==> src/rtl/v_wb_seq_pkg.sv <==
// ---------------------------------------------------------------------------
// vwb_pkg
// Shared definitions for the v_wb_seq write-back sequencer: FSM state type,
// lmul encodings, vector register geometry and the lmul-to-register-count
// decode used when a result group is captured.
// ---------------------------------------------------------------------------
package vwb_pkg;

   // Sequencer states: waiting for results, or streaming beats to the VRF
   typedef enum logic {
      IDLE  = 1'b0,
      WRITE = 1'b1
   } state_e;

   // lmul encodings understood by the sequencer
   localparam logic [2:0] LMUL_1 = 3'b000;
   localparam logic [2:0] LMUL_2 = 3'b001;
   localparam logic [2:0] LMUL_4 = 3'b010;

   // Bytes per vector register and largest register group handled
   localparam int VLEN_BYTES = 16;
   localparam int NREG_MAX   = 4;

   // Number of registers written for a given lmul; unknown codes write the
   // largest group so no result slot is ever silently discarded
   function automatic logic [2:0] lmulToNregs(input logic [2:0] lmul);
      logic [2:0] n;
      case (lmul)
         LMUL_1:  n = 3'd1;
         LMUL_2:  n = 3'd2;
         default: n = 3'd4;
      endcase
      return n;
   endfunction

endpackage

==> src/rtl/v_wb_seq_if.sv <==
// ---------------------------------------------------------------------------
// v_wb_seq_if
// VRF write-port bundle between the write-back sequencer (master) and the
// vector register file (slave).
//   wb_valid / wb_ready : beat handshake
//   wb_addr             : destination register
//   wb_data             : register-wide write data
//   wb_last             : final beat of the current group
//   wb_done             : one-cycle pulse after the final beat is accepted
//   wb_be               : byte enables (only with VWB_TAIL_MASK_EN defined)
// ---------------------------------------------------------------------------
interface v_wb_seq_if #(
   parameter int VLEN = 128
);

   logic            wb_valid;
   logic            wb_ready;
   logic [4:0]      wb_addr;
   logic [VLEN-1:0] wb_data;
   logic            wb_last;
   logic            wb_done;
`ifdef VWB_TAIL_MASK_EN
   logic [15:0]     wb_be;
`endif

   // Sequencer side: drives the beat, samples the VRF's ready
   modport master (
      output wb_valid,
      output wb_addr,
      output wb_data,
      output wb_last,
      output wb_done,
`ifdef VWB_TAIL_MASK_EN
      output wb_be,
`endif
      input  wb_ready
   );

   // Register-file side
   modport slave (
      input  wb_valid,
      input  wb_addr,
      input  wb_data,
      input  wb_last,
      input  wb_done,
`ifdef VWB_TAIL_MASK_EN
      input  wb_be,
`endif
      output wb_ready
   );

endinterface

==> src/rtl/v_wb_seq_tail_mask.sv <==
// ---------------------------------------------------------------------------
// vwb_tail_mask
// Combinational byte-enable generator for one write-back beat. Byte b of beat
// beatIdx_i is enabled when its position in the register group lies below
// the active byte count vl_i * (1 << vsew_i).
// Ports:
//   beatIdx_i : beat number within the group (0-based)
//   vsew_i    : element width code (0 = 8b, 1 = 16b, 2 = 32b)
//   vl_i      : active element count
//   be_o      : per-byte enables for the beat
// Only instantiated when VWB_TAIL_MASK_EN is defined.
// ---------------------------------------------------------------------------
module vwb_tail_mask
   import vwb_pkg::*;
(
   input  logic [2:0]  beatIdx_i,
   input  logic [2:0]  vsew_i,
   input  logic [6:0]  vl_i,
   output logic [15:0] be_o
);

   logic [15:0] activeBytes;
   logic [15:0] beatBase;

   // Compare each byte's absolute position in the group against the number
   // of active bytes; 16 bits is ample for vl=127 at any vsew code
   always_comb begin
      activeBytes = {9'd0, vl_i} << vsew_i;
      beatBase    = {13'd0, beatIdx_i} * 16'(VLEN_BYTES);
      be_o        = '0;
      for (int b = 0; b < 16; b++) begin
         be_o[b] = ((beatBase + 16'(b)) < activeBytes);
      end
   end

endmodule

==> src/rtl/v_wb_seq.sv <==
// ---------------------------------------------------------------------------
// v_wb_seq
// Write-back sequencer: captures up to four lane results when the lane array
// pulses lanes_done, then streams them one register per beat to the VRF
// write port, wrapping the destination address past v31.
// Ports:
//   clk, rst          : clock, synchronous active-high reset
//   lanes_done        : results valid this cycle (one-cycle pulse)
//   is_mul            : select multiplier (1) or ALU (0) results
//   lmul              : register group size code
//   vd                : destination base register
//   res_alu_1..4      : ALU result slots
//   res_mul_1..4      : multiplier result slots
//   vsew, vl          : element width / active length (VWB_TAIL_MASK_EN only)
//   busy              : group in progress
//   err_overrun       : sticky, a lanes_done pulse arrived while busy
//   wb                : VRF write port (master modport of v_wb_seq_if)
// Optional feature macro: VWB_TAIL_MASK_EN adds tail byte enables.
// ---------------------------------------------------------------------------
module v_wb_seq #(
   parameter int NREG_MAX = 4,
   parameter int VLEN     = 128
) (
   input  logic            clk,
   input  logic            rst,
   input  logic            lanes_done,
   input  logic            is_mul,
   input  logic [2:0]      lmul,
   input  logic [4:0]      vd,
   input  logic [VLEN-1:0] res_alu_1,
   input  logic [VLEN-1:0] res_alu_2,
   input  logic [VLEN-1:0] res_alu_3,
   input  logic [VLEN-1:0] res_alu_4,
   input  logic [VLEN-1:0] res_mul_1,
   input  logic [VLEN-1:0] res_mul_2,
   input  logic [VLEN-1:0] res_mul_3,
   input  logic [VLEN-1:0] res_mul_4,
`ifdef VWB_TAIL_MASK_EN
   input  logic [2:0]      vsew,
   input  logic [6:0]      vl,
`endif
   output logic            busy,
   output logic            err_overrun,
   v_wb_seq_if.master      wb
);

   import vwb_pkg::*;

   state_e          state_q, state_d;
   logic [2:0]      beatIdx_q;
   logic [2:0]      nregs_q;
   logic [4:0]      addr_q;
   logic [VLEN-1:0] data_q;
   logic            last_q;
   logic            done_q;
   logic            errOverrun_q;
   logic [VLEN-1:0] slot_q  [NREG_MAX];
   logic [VLEN-1:0] selSlot [NREG_MAX];

   logic            capture;
   logic            handshake;
   logic            lastHandshake;
   logic [2:0]      nextIdx;
   logic [2:0]      nregsIn;

   assign capture       = (state_q == IDLE) && lanes_done;
   assign handshake     = (state_q == WRITE) && wb.wb_ready;
   assign lastHandshake = handshake && last_q;
   assign nextIdx       = beatIdx_q + 3'd1;
   assign nregsIn       = lmulToNregs(lmul);

   // Result source selection happens once, at capture time, so a later change
   // of is_mul cannot disturb a group already in flight
   always_comb begin
      for (int k = 0; k < NREG_MAX; k++) begin
         selSlot[k] = '0;
      end
      selSlot[0] = is_mul ? res_mul_1 : res_alu_1;
      selSlot[1] = is_mul ? res_mul_2 : res_alu_2;
      selSlot[2] = is_mul ? res_mul_3 : res_alu_3;
      selSlot[3] = is_mul ? res_mul_4 : res_alu_4;
   end

   // State register
   always_ff @(posedge clk) begin
      if (rst) begin
         state_q <= IDLE;
      end else begin
         state_q <= state_d;
      end
   end

   // Next-state logic: a pulse in IDLE starts a group, the accepted last beat
   // ends it
   always_comb begin
      state_d = state_q;
      case (state_q)
         IDLE:    if (lanes_done) state_d = WRITE;
         WRITE:   if (lastHandshake) state_d = IDLE;
         default: state_d = IDLE;
      endcase
   end

   // Output logic: valid and busy follow the state, the beat payload comes
   // straight from registers so it is glitch-free and holds during stalls
   always_comb begin
      busy        = (state_q == WRITE);
      wb.wb_valid = (state_q == WRITE);
      wb.wb_addr  = addr_q;
      wb.wb_data  = data_q;
      wb.wb_last  = last_q;
      wb.wb_done  = done_q;
      err_overrun = errOverrun_q;
   end

   // Result buffer; it is only written on an accepted capture, so pulses that
   // arrive mid-group leave the in-flight data untouched
   always_ff @(posedge clk) begin
      if (capture) begin
         for (int k = 0; k < NREG_MAX; k++) begin
            slot_q[k] <= selSlot[k];
         end
      end
   end

   // Beat sequencing. The payload register is preloaded with the next beat on
   // each handshake so consecutive beats issue back-to-back; after the last
   // beat address and data simply hold their final values
   always_ff @(posedge clk) begin
      if (rst) begin
         beatIdx_q    <= '0;
         nregs_q      <= '0;
         addr_q       <= '0;
         data_q       <= '0;
         last_q       <= 1'b0;
         done_q       <= 1'b0;
         errOverrun_q <= 1'b0;
      end else begin
         done_q <= lastHandshake;
         if (lanes_done && (state_q == WRITE)) begin
            errOverrun_q <= 1'b1;
         end
         if (capture) begin
            beatIdx_q <= '0;
            nregs_q   <= nregsIn;
            addr_q    <= vd;
            data_q    <= selSlot[0];
            last_q    <= (nregsIn == 3'd1);
         end else if (lastHandshake) begin
            beatIdx_q <= '0;
            last_q    <= 1'b0;
         end else if (handshake) begin
            beatIdx_q <= nextIdx;
            addr_q    <= addr_q + 5'd1;
            data_q    <= slot_q[nextIdx[1:0]];
            last_q    <= (nextIdx == (nregs_q - 3'd1));
         end
      end
   end

`ifdef VWB_TAIL_MASK_EN
   logic [2:0]  vsew_q;
   logic [6:0]  vl_q;
   logic [15:0] be_q;
   logic [2:0]  maskIdx;
   logic [2:0]  maskVsew;
   logic [6:0]  maskVl;
   logic [15:0] maskBe;

   // On capture the mask for beat 0 is built from the live inputs; later
   // beats use the copies captured with the buffer
   always_comb begin
      maskIdx  = capture ? 3'd0 : nextIdx;
      maskVsew = capture ? vsew : vsew_q;
      maskVl   = capture ? vl   : vl_q;
   end

   vwb_tail_mask uTailMask (
      .beatIdx_i (maskIdx),
      .vsew_i    (maskVsew),
      .vl_i      (maskVl),
      .be_o      (maskBe)
   );

   // Byte enables advance in lockstep with the data register
   always_ff @(posedge clk) begin
      if (rst) begin
         vsew_q <= '0;
         vl_q   <= '0;
         be_q   <= '0;
      end else if (capture) begin
         vsew_q <= vsew;
         vl_q   <= vl;
         be_q   <= maskBe;
      end else if (handshake && !last_q) begin
         be_q   <= maskBe;
      end
   end

   assign wb.wb_be = be_q;
`endif

endmodule

==> src/flat_wrapper.sv <==
// flat-port wrapper written by rule: the top's interface ports become plain ports
module v_wb_seq_flat import vwb_pkg::*;
#(
   parameter int NREG_MAX = 4,
   parameter int VLEN     = 128
)
  (clk, rst, lanes_done, is_mul, lmul, vd, res_alu_1, res_alu_2, res_alu_3, res_alu_4, res_mul_1, res_mul_2, res_mul_3, res_mul_4, busy, err_overrun, wb_wb_valid, wb_wb_addr, wb_wb_data, wb_wb_last, wb_wb_done, wb_wb_ready);
  v_wb_seq_if #(.VLEN(VLEN)) wb_i ();
  input  logic clk;
  input  logic rst;
  input  logic lanes_done;
  input  logic is_mul;
  input  logic [2:0] lmul;
  input  logic [4:0] vd;
  input  logic [VLEN-1:0] res_alu_1;
  input  logic [VLEN-1:0] res_alu_2;
  input  logic [VLEN-1:0] res_alu_3;
  input  logic [VLEN-1:0] res_alu_4;
  input  logic [VLEN-1:0] res_mul_1;
  input  logic [VLEN-1:0] res_mul_2;
  input  logic [VLEN-1:0] res_mul_3;
  input  logic [VLEN-1:0] res_mul_4;
  output logic busy;
  output logic err_overrun;
  output wire logic [$bits(wb_i.wb_valid)-1:0] wb_wb_valid;
  output wire logic [$bits(wb_i.wb_addr)-1:0] wb_wb_addr;
  output wire logic [$bits(wb_i.wb_data)-1:0] wb_wb_data;
  output wire logic [$bits(wb_i.wb_last)-1:0] wb_wb_last;
  output wire logic [$bits(wb_i.wb_done)-1:0] wb_wb_done;
  input wire logic [$bits(wb_i.wb_ready)-1:0] wb_wb_ready;
  assign wb_wb_valid = wb_i.wb_valid;
  assign wb_wb_addr = wb_i.wb_addr;
  assign wb_wb_data = wb_i.wb_data;
  assign wb_wb_last = wb_i.wb_last;
  assign wb_wb_done = wb_i.wb_done;
  assign wb_i.wb_ready = wb_wb_ready;
  v_wb_seq #(.NREG_MAX(NREG_MAX), .VLEN(VLEN)) u_core (.clk(clk), .rst(rst), .lanes_done(lanes_done), .is_mul(is_mul), .lmul(lmul), .vd(vd), .res_alu_1(res_alu_1), .res_alu_2(res_alu_2), .res_alu_3(res_alu_3), .res_alu_4(res_alu_4), .res_mul_1(res_mul_1), .res_mul_2(res_mul_2), .res_mul_3(res_mul_3), .res_mul_4(res_mul_4), .busy(busy), .err_overrun(err_overrun), .wb(wb_i));
endmodule
==> config.mk <==
export PLATFORM = asap7
export DESIGN_NAME = v_wb_seq_flat
export DESIGN_NICKNAME = d
export VERILOG_FILES = /design/src/rtl/v_wb_seq_pkg.sv /design/src/rtl/v_wb_seq_if.sv /design/src/rtl/v_wb_seq_tail_mask.sv /design/src/rtl/v_wb_seq.sv /design/src/flat_wrapper.sv
export SDC_FILE = /design/constraint.sdc
export NUM_CORES = 1
export LEC_CHECK = 0
export BUFFER_PORTS_ARGS = -buffer_cell BUFx2_ASAP7_75t_R
export CAP_MARGIN = 20
export CORE_AREA = 1 1 39.5 39.7
export CORNER = TC
export DETAILED_ROUTE_END_ITERATION = 7
export DIE_AREA = 0 0 40.5 40.7
export SYNTH_ARGS = -nofsm -noshare
export SYNTH_HDL_FRONTEND = slang
export SYNTH_HIERARCHICAL = 1
export SYNTH_MINIMUM_KEEP_SIZE = 0
export SYNTH_SLANG_ARGS = --single-unit
==> constraint.sdc <==
# times in ps, capacitances in fF
create_clock -name clk -period 579 [get_ports clk]
set_input_delay 115.8 -clock clk [delete_from_list [all_inputs] [get_ports clk]]
set_output_delay 115.8 -clock clk [all_outputs]
set_load 3 [all_outputs]
== Yosys cells after proc, flatten, opt, wreduce, memory -nomap -nowiden ==
Memories as Yosys holds them, arrays and structs flattened.
Cells that the tools add are included.

* Equal/unequal tests: 4
* $lt $le $gt $ge: 0
* Shift operators: 0
* Reduce and logical (&&, ||, !) cells: 9
* Bitwise operators: 1
* Multiply operators: 0
* Multiplexer cells: 19
* $add $sub $neg: 3
* Divide/modulo/power cells: 0

{| class="wikitable"
|+ Operators with widths
! operator !! number
|-
| $mux W128 || 7
|-
| $mux W5 || 3
|-
| $mux W1 || 7
|-
| $eq A3 B1 Y1 const B || 2
|-
| $pmux W3 S2 || 1
|-
| $add A5 B1 Y5 const B || 1
|-
| $logic_and A1 B1 Y1 || 4
|-
| $add A3 B1 Y3 const B || 1
|-
| $eq A3 B3 Y1 || 1
|-
| $logic_not A3 Y1 || 1
|-
| $reduce_bool A3 Y1 || 1
|-
| $reduce_or A3 Y1 || 1
|-
| $sub A3 B1 Y3 const B || 1
|-
| $ne A2 B1 Y1 const B || 1
|-
| $pmux W1 S2 || 1
|-
| $reduce_and A2 Y1 || 1
|-
| $reduce_bool A2 Y1 || 1
|-
| $not A1 Y1 || 1
|}

* Bits in latches: 0
* Memories: 1
* Output and inout bits: 138
* Logic and storage cells: 45
* Bits of input ports: 1037
* Bits in read-only memories: 0
* Memory bits (writable): 512
* Register bits: 143

{| class="wikitable"
|+ Memory list
! name !! words !! bits a word !! rd ports !! clocked after memory_dff !! wr ports !! RTL line !! text
|-
| u_core.slot_q || 4 || 128 || 1 || 0 || 4 || v_wb_seq.sv:57 || <nowiki>logic [VLEN-1:0] slot_q [NREG_MAX];</nowiki>
|}

== Logic depth before layout (Yosys ltp) ==
Gate-level depths: netlist of run 1.

* Word-level depth: 5
* Depth in mapped cells: 9
* Gate-level depth less buffers: 5

== Least setup slack after synthesis of run 1 ==
OpenSTA, ideal clock, no wires.

* Kind: input port to flip-flop
* From: in is_mul
* To: reg u_core.data_q[114] (netlist: u_core/wb.wb_data[114])
* Stages: 7
* Setup time: 18.0 ps
* Data arrival time: 292.4 ps
* Setup slack: 268.7 ps
* Path buffers: 3
* Data required time: 561.0 ps
* Cells stage by stage: BUFx6f BUFx3 BUFx2 OA211x2 AO221x1 NOR2x1 OA21x2

* Word-level cells in the longest chain between the ends: 2

{| class="wikitable"
|+ Ends and longest elaborated chain
! element !! RTL line !! text
|-
| start: declaration || flat_wrapper.sv:12 || <nowiki>input logic is_mul;</nowiki>
|-
| $mux W128 || v_wb_seq.sv:78 || <nowiki>selSlot[0] = is_mul ? res_mul_1 : res_alu_1;</nowiki>
|-
| $mux W128 || v_wb_seq.sv:143 || <nowiki>if (capture) begin</nowiki>
|-
| end signal: assignment || v_wb_seq.sv:147 || <nowiki>data_q <= selSlot[0];</nowiki>
|-
| end signal: assignment || v_wb_seq.sv:155 || <nowiki>data_q <= slot_q[nextIdx[1:0]];</nowiki>
|-
| end: declaration || v_wb_seq.sv:53 || <nowiki>logic [VLEN-1:0] data_q;</nowiki>
|}

No other way between the ends.
A chain may end at the register's enable or synchronous reset.

== Worst setup path after layout of run 1 ==
* From: reg u_core.state_q (netlist: u_core/busy)
* To: reg u_core.data_q[30] (netlist: u_core/wb.wb_data[30])

* Word-level cells in the longest chain between the ends: 4
* Elaborated cells between the ends (all ways): 8
* Those cells by class: eq/ne (1); mux (1); bitwise (1); reduce/logical (5)

{| class="wikitable"
|+ Ends and longest elaborated chain
! element !! RTL line !! text
|-
| start: declaration || v_wb_seq.sv:49 || <nowiki>state_e state_q, state_d;</nowiki>
|-
| start signal: assignment || v_wb_seq.sv:89 || <nowiki>state_q <= state_d;</nowiki>
|-
| $logic_and A1 B1 Y1 / $not A1 Y1 (equally long branches) || v_wb_seq.sv:67, v_wb_seq.sv:66 ||
|-
| $logic_and A1 B1 Y1, on equally long branches || v_wb_seq.sv:68, v_wb_seq.sv:66 ||
|-
| $ne A2 B1 Y1 (no source line) / $reduce_bool A2 Y1 (equally long branches) || n/a ||
|-
| $reduce_and A2 Y1 (no source line) || n/a ||
|}

Parallel ways exist; a longest one is shown, timed or not.

==> results.sh, run 1 <==
export IMPL_status="complete, no violations"
export IMPL_die_x_um=40.5
export IMPL_finClkSkew_ps=9.96
export IMPL_layout_common_cells="1,178 x BUFx2, 654 x DFFHQNx1, 647 x INVx1"
export IMPL_yosys_warnings=33
export IMPL_ios=1175
export IMPL_finalCritPeriodShare=0.757
export IMPL_place_ws_ps=124
export IMPL_power_density_mw_per_mm2=6290
export IMPL_avgSynthCellArea_um2=0.122
export IMPL_cts_hold_buf=0
export IMPL_post_place_cells=5457
export IMPL_critPathRequiredTime_ps=653
export IMPL_finish_utilization=0.412
export IMPL_start_kind="flip-flop"
export IMPL_place_port_buffers=1174
export IMPL_cts_sinks=655
export IMPL_cts_root_buf="BUFx8"
export IMPL_wl_um=16800
export IMPL_dr_first_iter_drc_count=951
export IMPL_n_fill_cell=7712
export IMPL_cts_buffers=39
export IMPL_synth_cell_type_count=35
export IMPL_syn2layout_area_growth_pct=18.4
export IMPL_syn_inst=4218
export IMPL_power_share_switching=0.288
export IMPL_mostFrequentLayoutCell="BUFx2"
export IMPL_cts_setup_buffers=0
export IMPL_fin_cells=5532
export IMPL_setup_worst_path_end_class="flip-flop"
export IMPL_holdWs_ps=50.6
export IMPL_seq_area_frac_synth=0.370
export IMPL_drt_wirelength_per_cell_um=3.04
export IMPL_grt_overflow=0
export IMPL_place_congestion=0.603
export IMPL_start_util=0.348
export IMPL_p_clk_frac=0.285
export IMPL_p_leak_nw=507
export IMPL_via_per_inst=7.50
export IMPL_setup_viol=0
export IMPL_fin_crit_ps=438
export IMPL_ant_nets=0
export IMPL_synth_seq_cells=655
export IMPL_vias=41463
export IMPL_first_pass_iters=4
export IMPL_route_detailed_drc=0
export IMPL_finalNetCount=6183
export IMPL_syn_area_um2=516
export IMPL_async_flop_share=0
export IMPL_maxSlewViolCount=0
export IMPL_grt_usage=0.118
export IMPL_multiInputGateArea_um2=268
export IMPL_grt_pass1_wl_um=23600
export IMPL_slew_headroom=0.186
export IMPL_die_h_um=40.7
export IMPL_max_freq_mhz=2280
export IMPL_path_clk_slew_ps=17
export IMPL_drive_gt1_frac=0.455
export IMPL_rows=143
export IMPL_cp_arrival_ps=513
export IMPL_cts_tree="built"
export IMPL_insertion_delay_ps=100
export IMPL_setup_ws_ps=141
export IMPL_die_area_mm2=0.00165
export IMPL_seq_power_share=0.459
export IMPL_ir_drop_v=0.00250
export IMPL_maxCapViolCount=0
export IMPL_synth_ff_type="DFFHQNx1"
export IMPL_seq_area_um2=191
export IMPL_hold_violations=0
export IMPL_rsz0062_at_grt="no"
export IMPL_htree_levels=2
export IMPL_syn_nets=5255
export IMPL_cts_resized=0
export IMPL_switching_power_mw=1.11
export IMPL_grt_pass1_vias=37570
export IMPL_clockBufferDepth=3
export IMPL_place_hpwl_um=12800
export IMPL_worst_pin_slew_ps=261
export IMPL_core_area_mm2=0.00148
export IMPL_grt_max_degree=116
export IMPL_comb_power_share=0.256
export IMPL_diodes=0
export IMPL_setup_tns_ps=0
export IMPL_hp_class="input port to flip-flop"
export IMPL_crit_type="flip-flop to flip-flop"
export IMPL_p_int_mw=2.73
export IMPL_cp_max_fo=80
[synth_stat cells, types with 2 or more instances]
cell,count,area share
INVx1,648,0.055
AOI21x1,507,0.11
OA211x2,529,0.12
NAND2x1,515,0.087
NAND2x2,2,0.00057
AOI211x1,17,0.0058
AND3x1,4,0.00068
AO21x1,240,0.041
BUFx2,291,0.041
DFFHQNx1,655,0.37
XNOR2x2,7,0.0022
INVx2,3,0.00034
OA21x2,122,0.024
BUFx3,43,0.0073
OAI21x1,3,0.00068
BUFx12f,4,0.0020
OR2x2,3,0.00051
AO32x1,2,0.00045
OA22x2,49,0.014
AO221x1,108,0.031
XOR2x2,2,0.00062
NOR2x1,117,0.020
OR3x1,3,0.00051
AND2x4,3,0.00085
BUFx6f,14,0.0040
BUFx4f,5,0.0011
AND2x2,314,0.053
[cell families (layout without fill, tap and decap cells)]
group                  count (synthesis)  in the layout  synth area share
AO/OA/AOI/OAI                       1580           1580             0.351
buffers and inverters               1008           1964             0.111
AND/OR/NAND/NOR                      965            965             0.164
flip-flops                           655            655             0.370
XOR/XNOR                              10             10           0.00314
[through the flow]
step	power, mW	area [um^2]
after detailed placement	2.79	591
final	3.84	611
after CTS	3.86	609
after global placement	2.78	591
after global routing	3.95	611
after floorplan	2.52	516
[final timing paths]
check                       startpoint               endpoint  slack (ps)  cells past startpoint
setup / recovery           u_core/busy  u_core/wb.wb_data[30]         141                      6
hold reg to reg   u_core/slot_q[1][82]   u_core/slot_q[1][82]          52                      1
hold / removal             wb_wb_ready      u_core/wb.wb_done          51                      2
setup reg to reg           u_core/busy  u_core/wb.wb_data[30]         141                      6
[sequential cells by signal, summed over array words and instances, names as in the netlist]
signal,count
u_core/nregs_q,3
u_core/wb.wb_last,1
u_core/slot_q,512
u_core/wb.wb_addr,5
u_core/err_overrun,1
u_core/beatIdx_q,3
u_core/wb.wb_data,128
u_core/busy,1
u_core/wb.wb_done,1
[per-layer routing]
| metal | GRT usage | routed length, um | vias up |
|---|---|---|---|
| M1 | - | - | 15938 |
| M2 | 0.265 | 6490 | 22107 |
| M3 | 0.222 | 7440 | 2678 |
| M4 | 0.0523 | 1890 | 738 |
| M5 | 0.0398 | 1010 | 2 |
| M6 | 0 | 0 | 0 |
| M7 | 0 | 0 | - |
[worst max-delay path, stage by stage, from the launching register on]
cell      delay (ps)
DFFHQNx1          82
AND2x4            69
BUFx6f            58
OA211x2           69
AO21x1            26
OA211x2           37
AOI211x1          16
[final cells by class]
cell class                 instances  share of cell area
clock inverter                    10             0.00239
inverter                         651              0.0468
tap                              358              0.0171
multi-input combinational       2555               0.438
timing repair buffer            1244               0.157
sequential                       655               0.313
clock buffer                      59              0.0262
[power groups by stage]
| stage | Sequential [mW] | Combinational [mW] | Clock, mW |
|---|---|---|---|
| after floorplan | 1.79 | 0.737 | 0 |
| after global placement | 1.80 | 0.978 | 0 |
| after detailed placement | 1.81 | 0.983 | 0 |
| after CTS | 1.76 | 0.985 | 1.11 |
| after global routing | 1.77 | 1.03 | 1.15 |
| final | 1.76 | 0.984 | 1.10 |
No activity file was read; power rests on OpenSTA's default activity.
==> inputs of run 2 (changes only) <==
- ABC_AREA: default -> 1
- CORE_AREA: 1 1 39.5 39.7 -> 1 1 39 39.2
- DIE_AREA: 0 0 40.5 40.7 -> 0 0 40 40.2
- clock period: 579 -> 400 ps (I/O delays scaled with it)
==> results.sh, run 2 <==
export IMPL_m4_wirelength_um=2050
export IMPL_holdPathEnd="u_core/wb.wb_last"
export IMPL_setup_tns_ps=0
export IMPL_seq_area_frac_synth=0.366
export IMPL_place_hpwl_um=14000
export IMPL_path_clk_slew_ps=18
export IMPL_placed_area_um2=605
export IMPL_via_per_inst=7.41
export IMPL_clockBufferDepth=3
export IMPL_rr_startpoint="u_core/busy"
export IMPL_cts_tree="built"
export IMPL_yosys_warnings=33
export IMPL_largest_register_ffs=512
export IMPL_syn_inst=4399
export IMPL_status="complete, no violations"
export IMPL_synth_seq_cells=655
export IMPL_path_cells="AND2x2 > BUFx6f > BUFx6f > OA21x2 > OA21x2 > AO21x1"
export IMPL_grt_pass1_wl_um=25200
export IMPL_syn_area_um2=522
export IMPL_r2r_cells=6
export IMPL_path_buf_inv=2
export IMPL_rows=141
export IMPL_maxSlewViolCount=0
export IMPL_layout_common_cells="1,211 x BUFx2, 882 x OA21x2, 658 x AO21x1"
export IMPL_die_area_mm2=0.00161
export IMPL_yosysMostFrequentCell="OA21x2"
export IMPL_power_density_mw_per_mm2=8970
export IMPL_n_fill_cell=7557
export IMPL_place_port_buffers=1174
export IMPL_fin_crit_ps=350
export IMPL_dr_first_iter_drc_count=707
export IMPL_maxCapViolCount=0
export IMPL_drive_gt1_frac=0.468
export IMPL_mostFrequentLayoutCell="BUFx2"
export IMPL_rsz0062_at_grt="no"
export IMPL_cts_sinks=655
export IMPL_first_pass_iters=4
export IMPL_syn_nets=5436
export IMPL_crit_slowest_cell="DFFHQNx1"
export IMPL_grt_overflow=0
export IMPL_diodes=0
export IMPL_drt_wirelength_per_cell_um=3.12
export IMPL_finalPower_mw=5.60
export IMPL_slew_headroom=0.00992
export IMPL_r2r_end="u_core/slot_q[3][23]"
export IMPL_wl_m2_um=7090
export IMPL_synth_largest_area_cell="DFFHQNx1"
export IMPL_async_flop_share=0
export IMPL_synth_top_cells_by_area="DFFHQNx1 37%, OA21x2 17%, AO21x1 11%"
export IMPL_ios=1175
export IMPL_ant_nets=0
export IMPL_r2r_setup_slack_ps=50
export IMPL_die_x_um=40
export IMPL_p_leak_nw=544
export IMPL_wl_m3_um=7720
export IMPL_synth_cell_type_count=31
export IMPL_htree_levels=2
export IMPL_worst_pin_slew_ps=317
export IMPL_vias=42904
export IMPL_finClkSkew_ps=9.85
export IMPL_grt_usage=0.129
export IMPL_yosys_top_cells_count="882 x OA21x2, 658 x AO21x1, 655 x DFFHQNx1"
export IMPL_min_from="lmul[0]"
export IMPL_cts_root_buf="BUFx8"
export IMPL_core_area_mm2=0.00145
export IMPL_grt_pass1_vias=39029
export IMPL_design_area_um2=624
export IMPL_finish_utilization=0.432
export IMPL_max_freq_mhz=2860
export IMPL_avgSynthCellArea_um2=0.119
export IMPL_critPathTopFamily="compound AO/OA/AOI/OAI gates"
export IMPL_cts_buffers=39
export IMPL_start_kind="flip-flop"
export IMPL_start_util=0.361
export IMPL_synth_top_area_share=0.366
export IMPL_setup_worst_path_end_class="flip-flop"
export IMPL_crit_type="flip-flop to flip-flop"
export IMPL_die_h_um=40.2
export IMPL_synth_ff_type="DFFHQNx1"
export IMPL_slowest_delay_ps=79
export IMPL_finalNetCount=6447
export IMPL_whs_path_depth=3
export IMPL_cp_max_fo=67
export IMPL_wl_um=18100
export IMPL_regMostFlops="u_core/slot_q"
export IMPL_finalCritPeriodShare=0.874
export IMPL_cp_arrival_ps=431
export IMPL_grt_max_degree=106
export IMPL_syn2layout_area_growth_pct=19.7
export IMPL_multiInputGateArea_um2=275
export IMPL_cts_resized=0
export IMPL_insertion_delay_ps=98
export IMPL_setup_viol=0
export IMPL_seq_area_um2=191
export IMPL_place_congestion=0.601
export IMPL_route_detailed_drc=0
export IMPL_hp_class="input port to flip-flop"
export IMPL_critPathRequiredTime_ps=482
export IMPL_cts_setup_buffers=0
export IMPL_hold_violations=0
export IMPL_ir_drop_v=0.00560
export IMPL_cts_hold_buf=34
## run 2: cell count changes in the layout (fill, tap and decap cells not counted), sizes merged, moves of 30 or more
| cell | before | now |
|---|---|---|
| AO21 | 240 | 658 |
| OAI22 | 0 | 105 |
| AOI21 | 507 | 179 |
| OA22 | 49 | 0 |
| AND3 | 4 | 37 |
| OA211 | 529 | 2 |
| INV | 659 | 629 |
| OA21 | 122 | 882 |
| AO221 | 108 | 0 |
| OAI21 | 3 | 116 |
| AND2 | 317 | 228 |
| NOR2 | 117 | 341 |
| BUF | 1303 | 1393 |
| NAND2 | 517 | 101 |
## run 2: metrics by stage
stage / hold WS, ps / worst slack (ps) / instances
final: 11.7 / 50.5 / 5789
after floorplan: 53.2 / 120 / 4399
after CTS: 0.190 / 68.5 / 5789
after detailed placement: 56.1 / 44.8 / 5688
after global placement: 56.2 / 50.3 / 5688
after global routing: 1.92 / 50.1 / 5789
## run 2: report_power, final
group | switching (mW) | leakage, nW | internal (mW)
logic | 0.756 | 369 | 0.778
clock network | 0.707 | 25.0 | 0.836
registers | 0.181 | 150 | 2.34
total | 1.64 | 544 | 3.96
## run 2: area by class of cell
type,instances,share of cell area
multi-input cells,2758,0.441
inverters,628,0.0444
repair buffers,1328,0.166
clock buffers,65,0.0259
well taps,353,0.0165
flip-flops and latches,655,0.306
clock inverters,2,0.000677
## run 2: worst min-delay path: cells and delay by family
family	cells	cell delay [ps]
compound gates	2	29
buf+inv	1	15
## run 2: cells by family after synthesis
kind of cell	share of synthesized area
xor gates and xnor gates	0.00215
and+or+nand+nor	0.127
DFF	0.366
AOI/OAI and AO/OA	0.399
buffers and inverters	0.106
## run 2: routing by layer
layer,up-vias,global-route usage
M3,2771,0.234
M4,774,0.0543
M2,22856,0.300
M7,-,0
M1,16501,-
M6,0,0
M5,2,0.0502
## run 2: worst max-delay path by stage
stage,startpoint,to,slack (ps),depth (start not counted)
finish,u_core/busy,u_core/slot_q[3][23],50,6
global route,u_core/busy,u_core/wb.wb_data[36],50,8
detailed placement,is_mul,u_core/wb.wb_data[95],45,7
floorplan,lanes_done,u_core/slot_q[1][108],120,8
CTS,u_core/busy,wb_wb_valid,69,2
global placement,is_mul,u_core/wb.wb_data[31],50,7
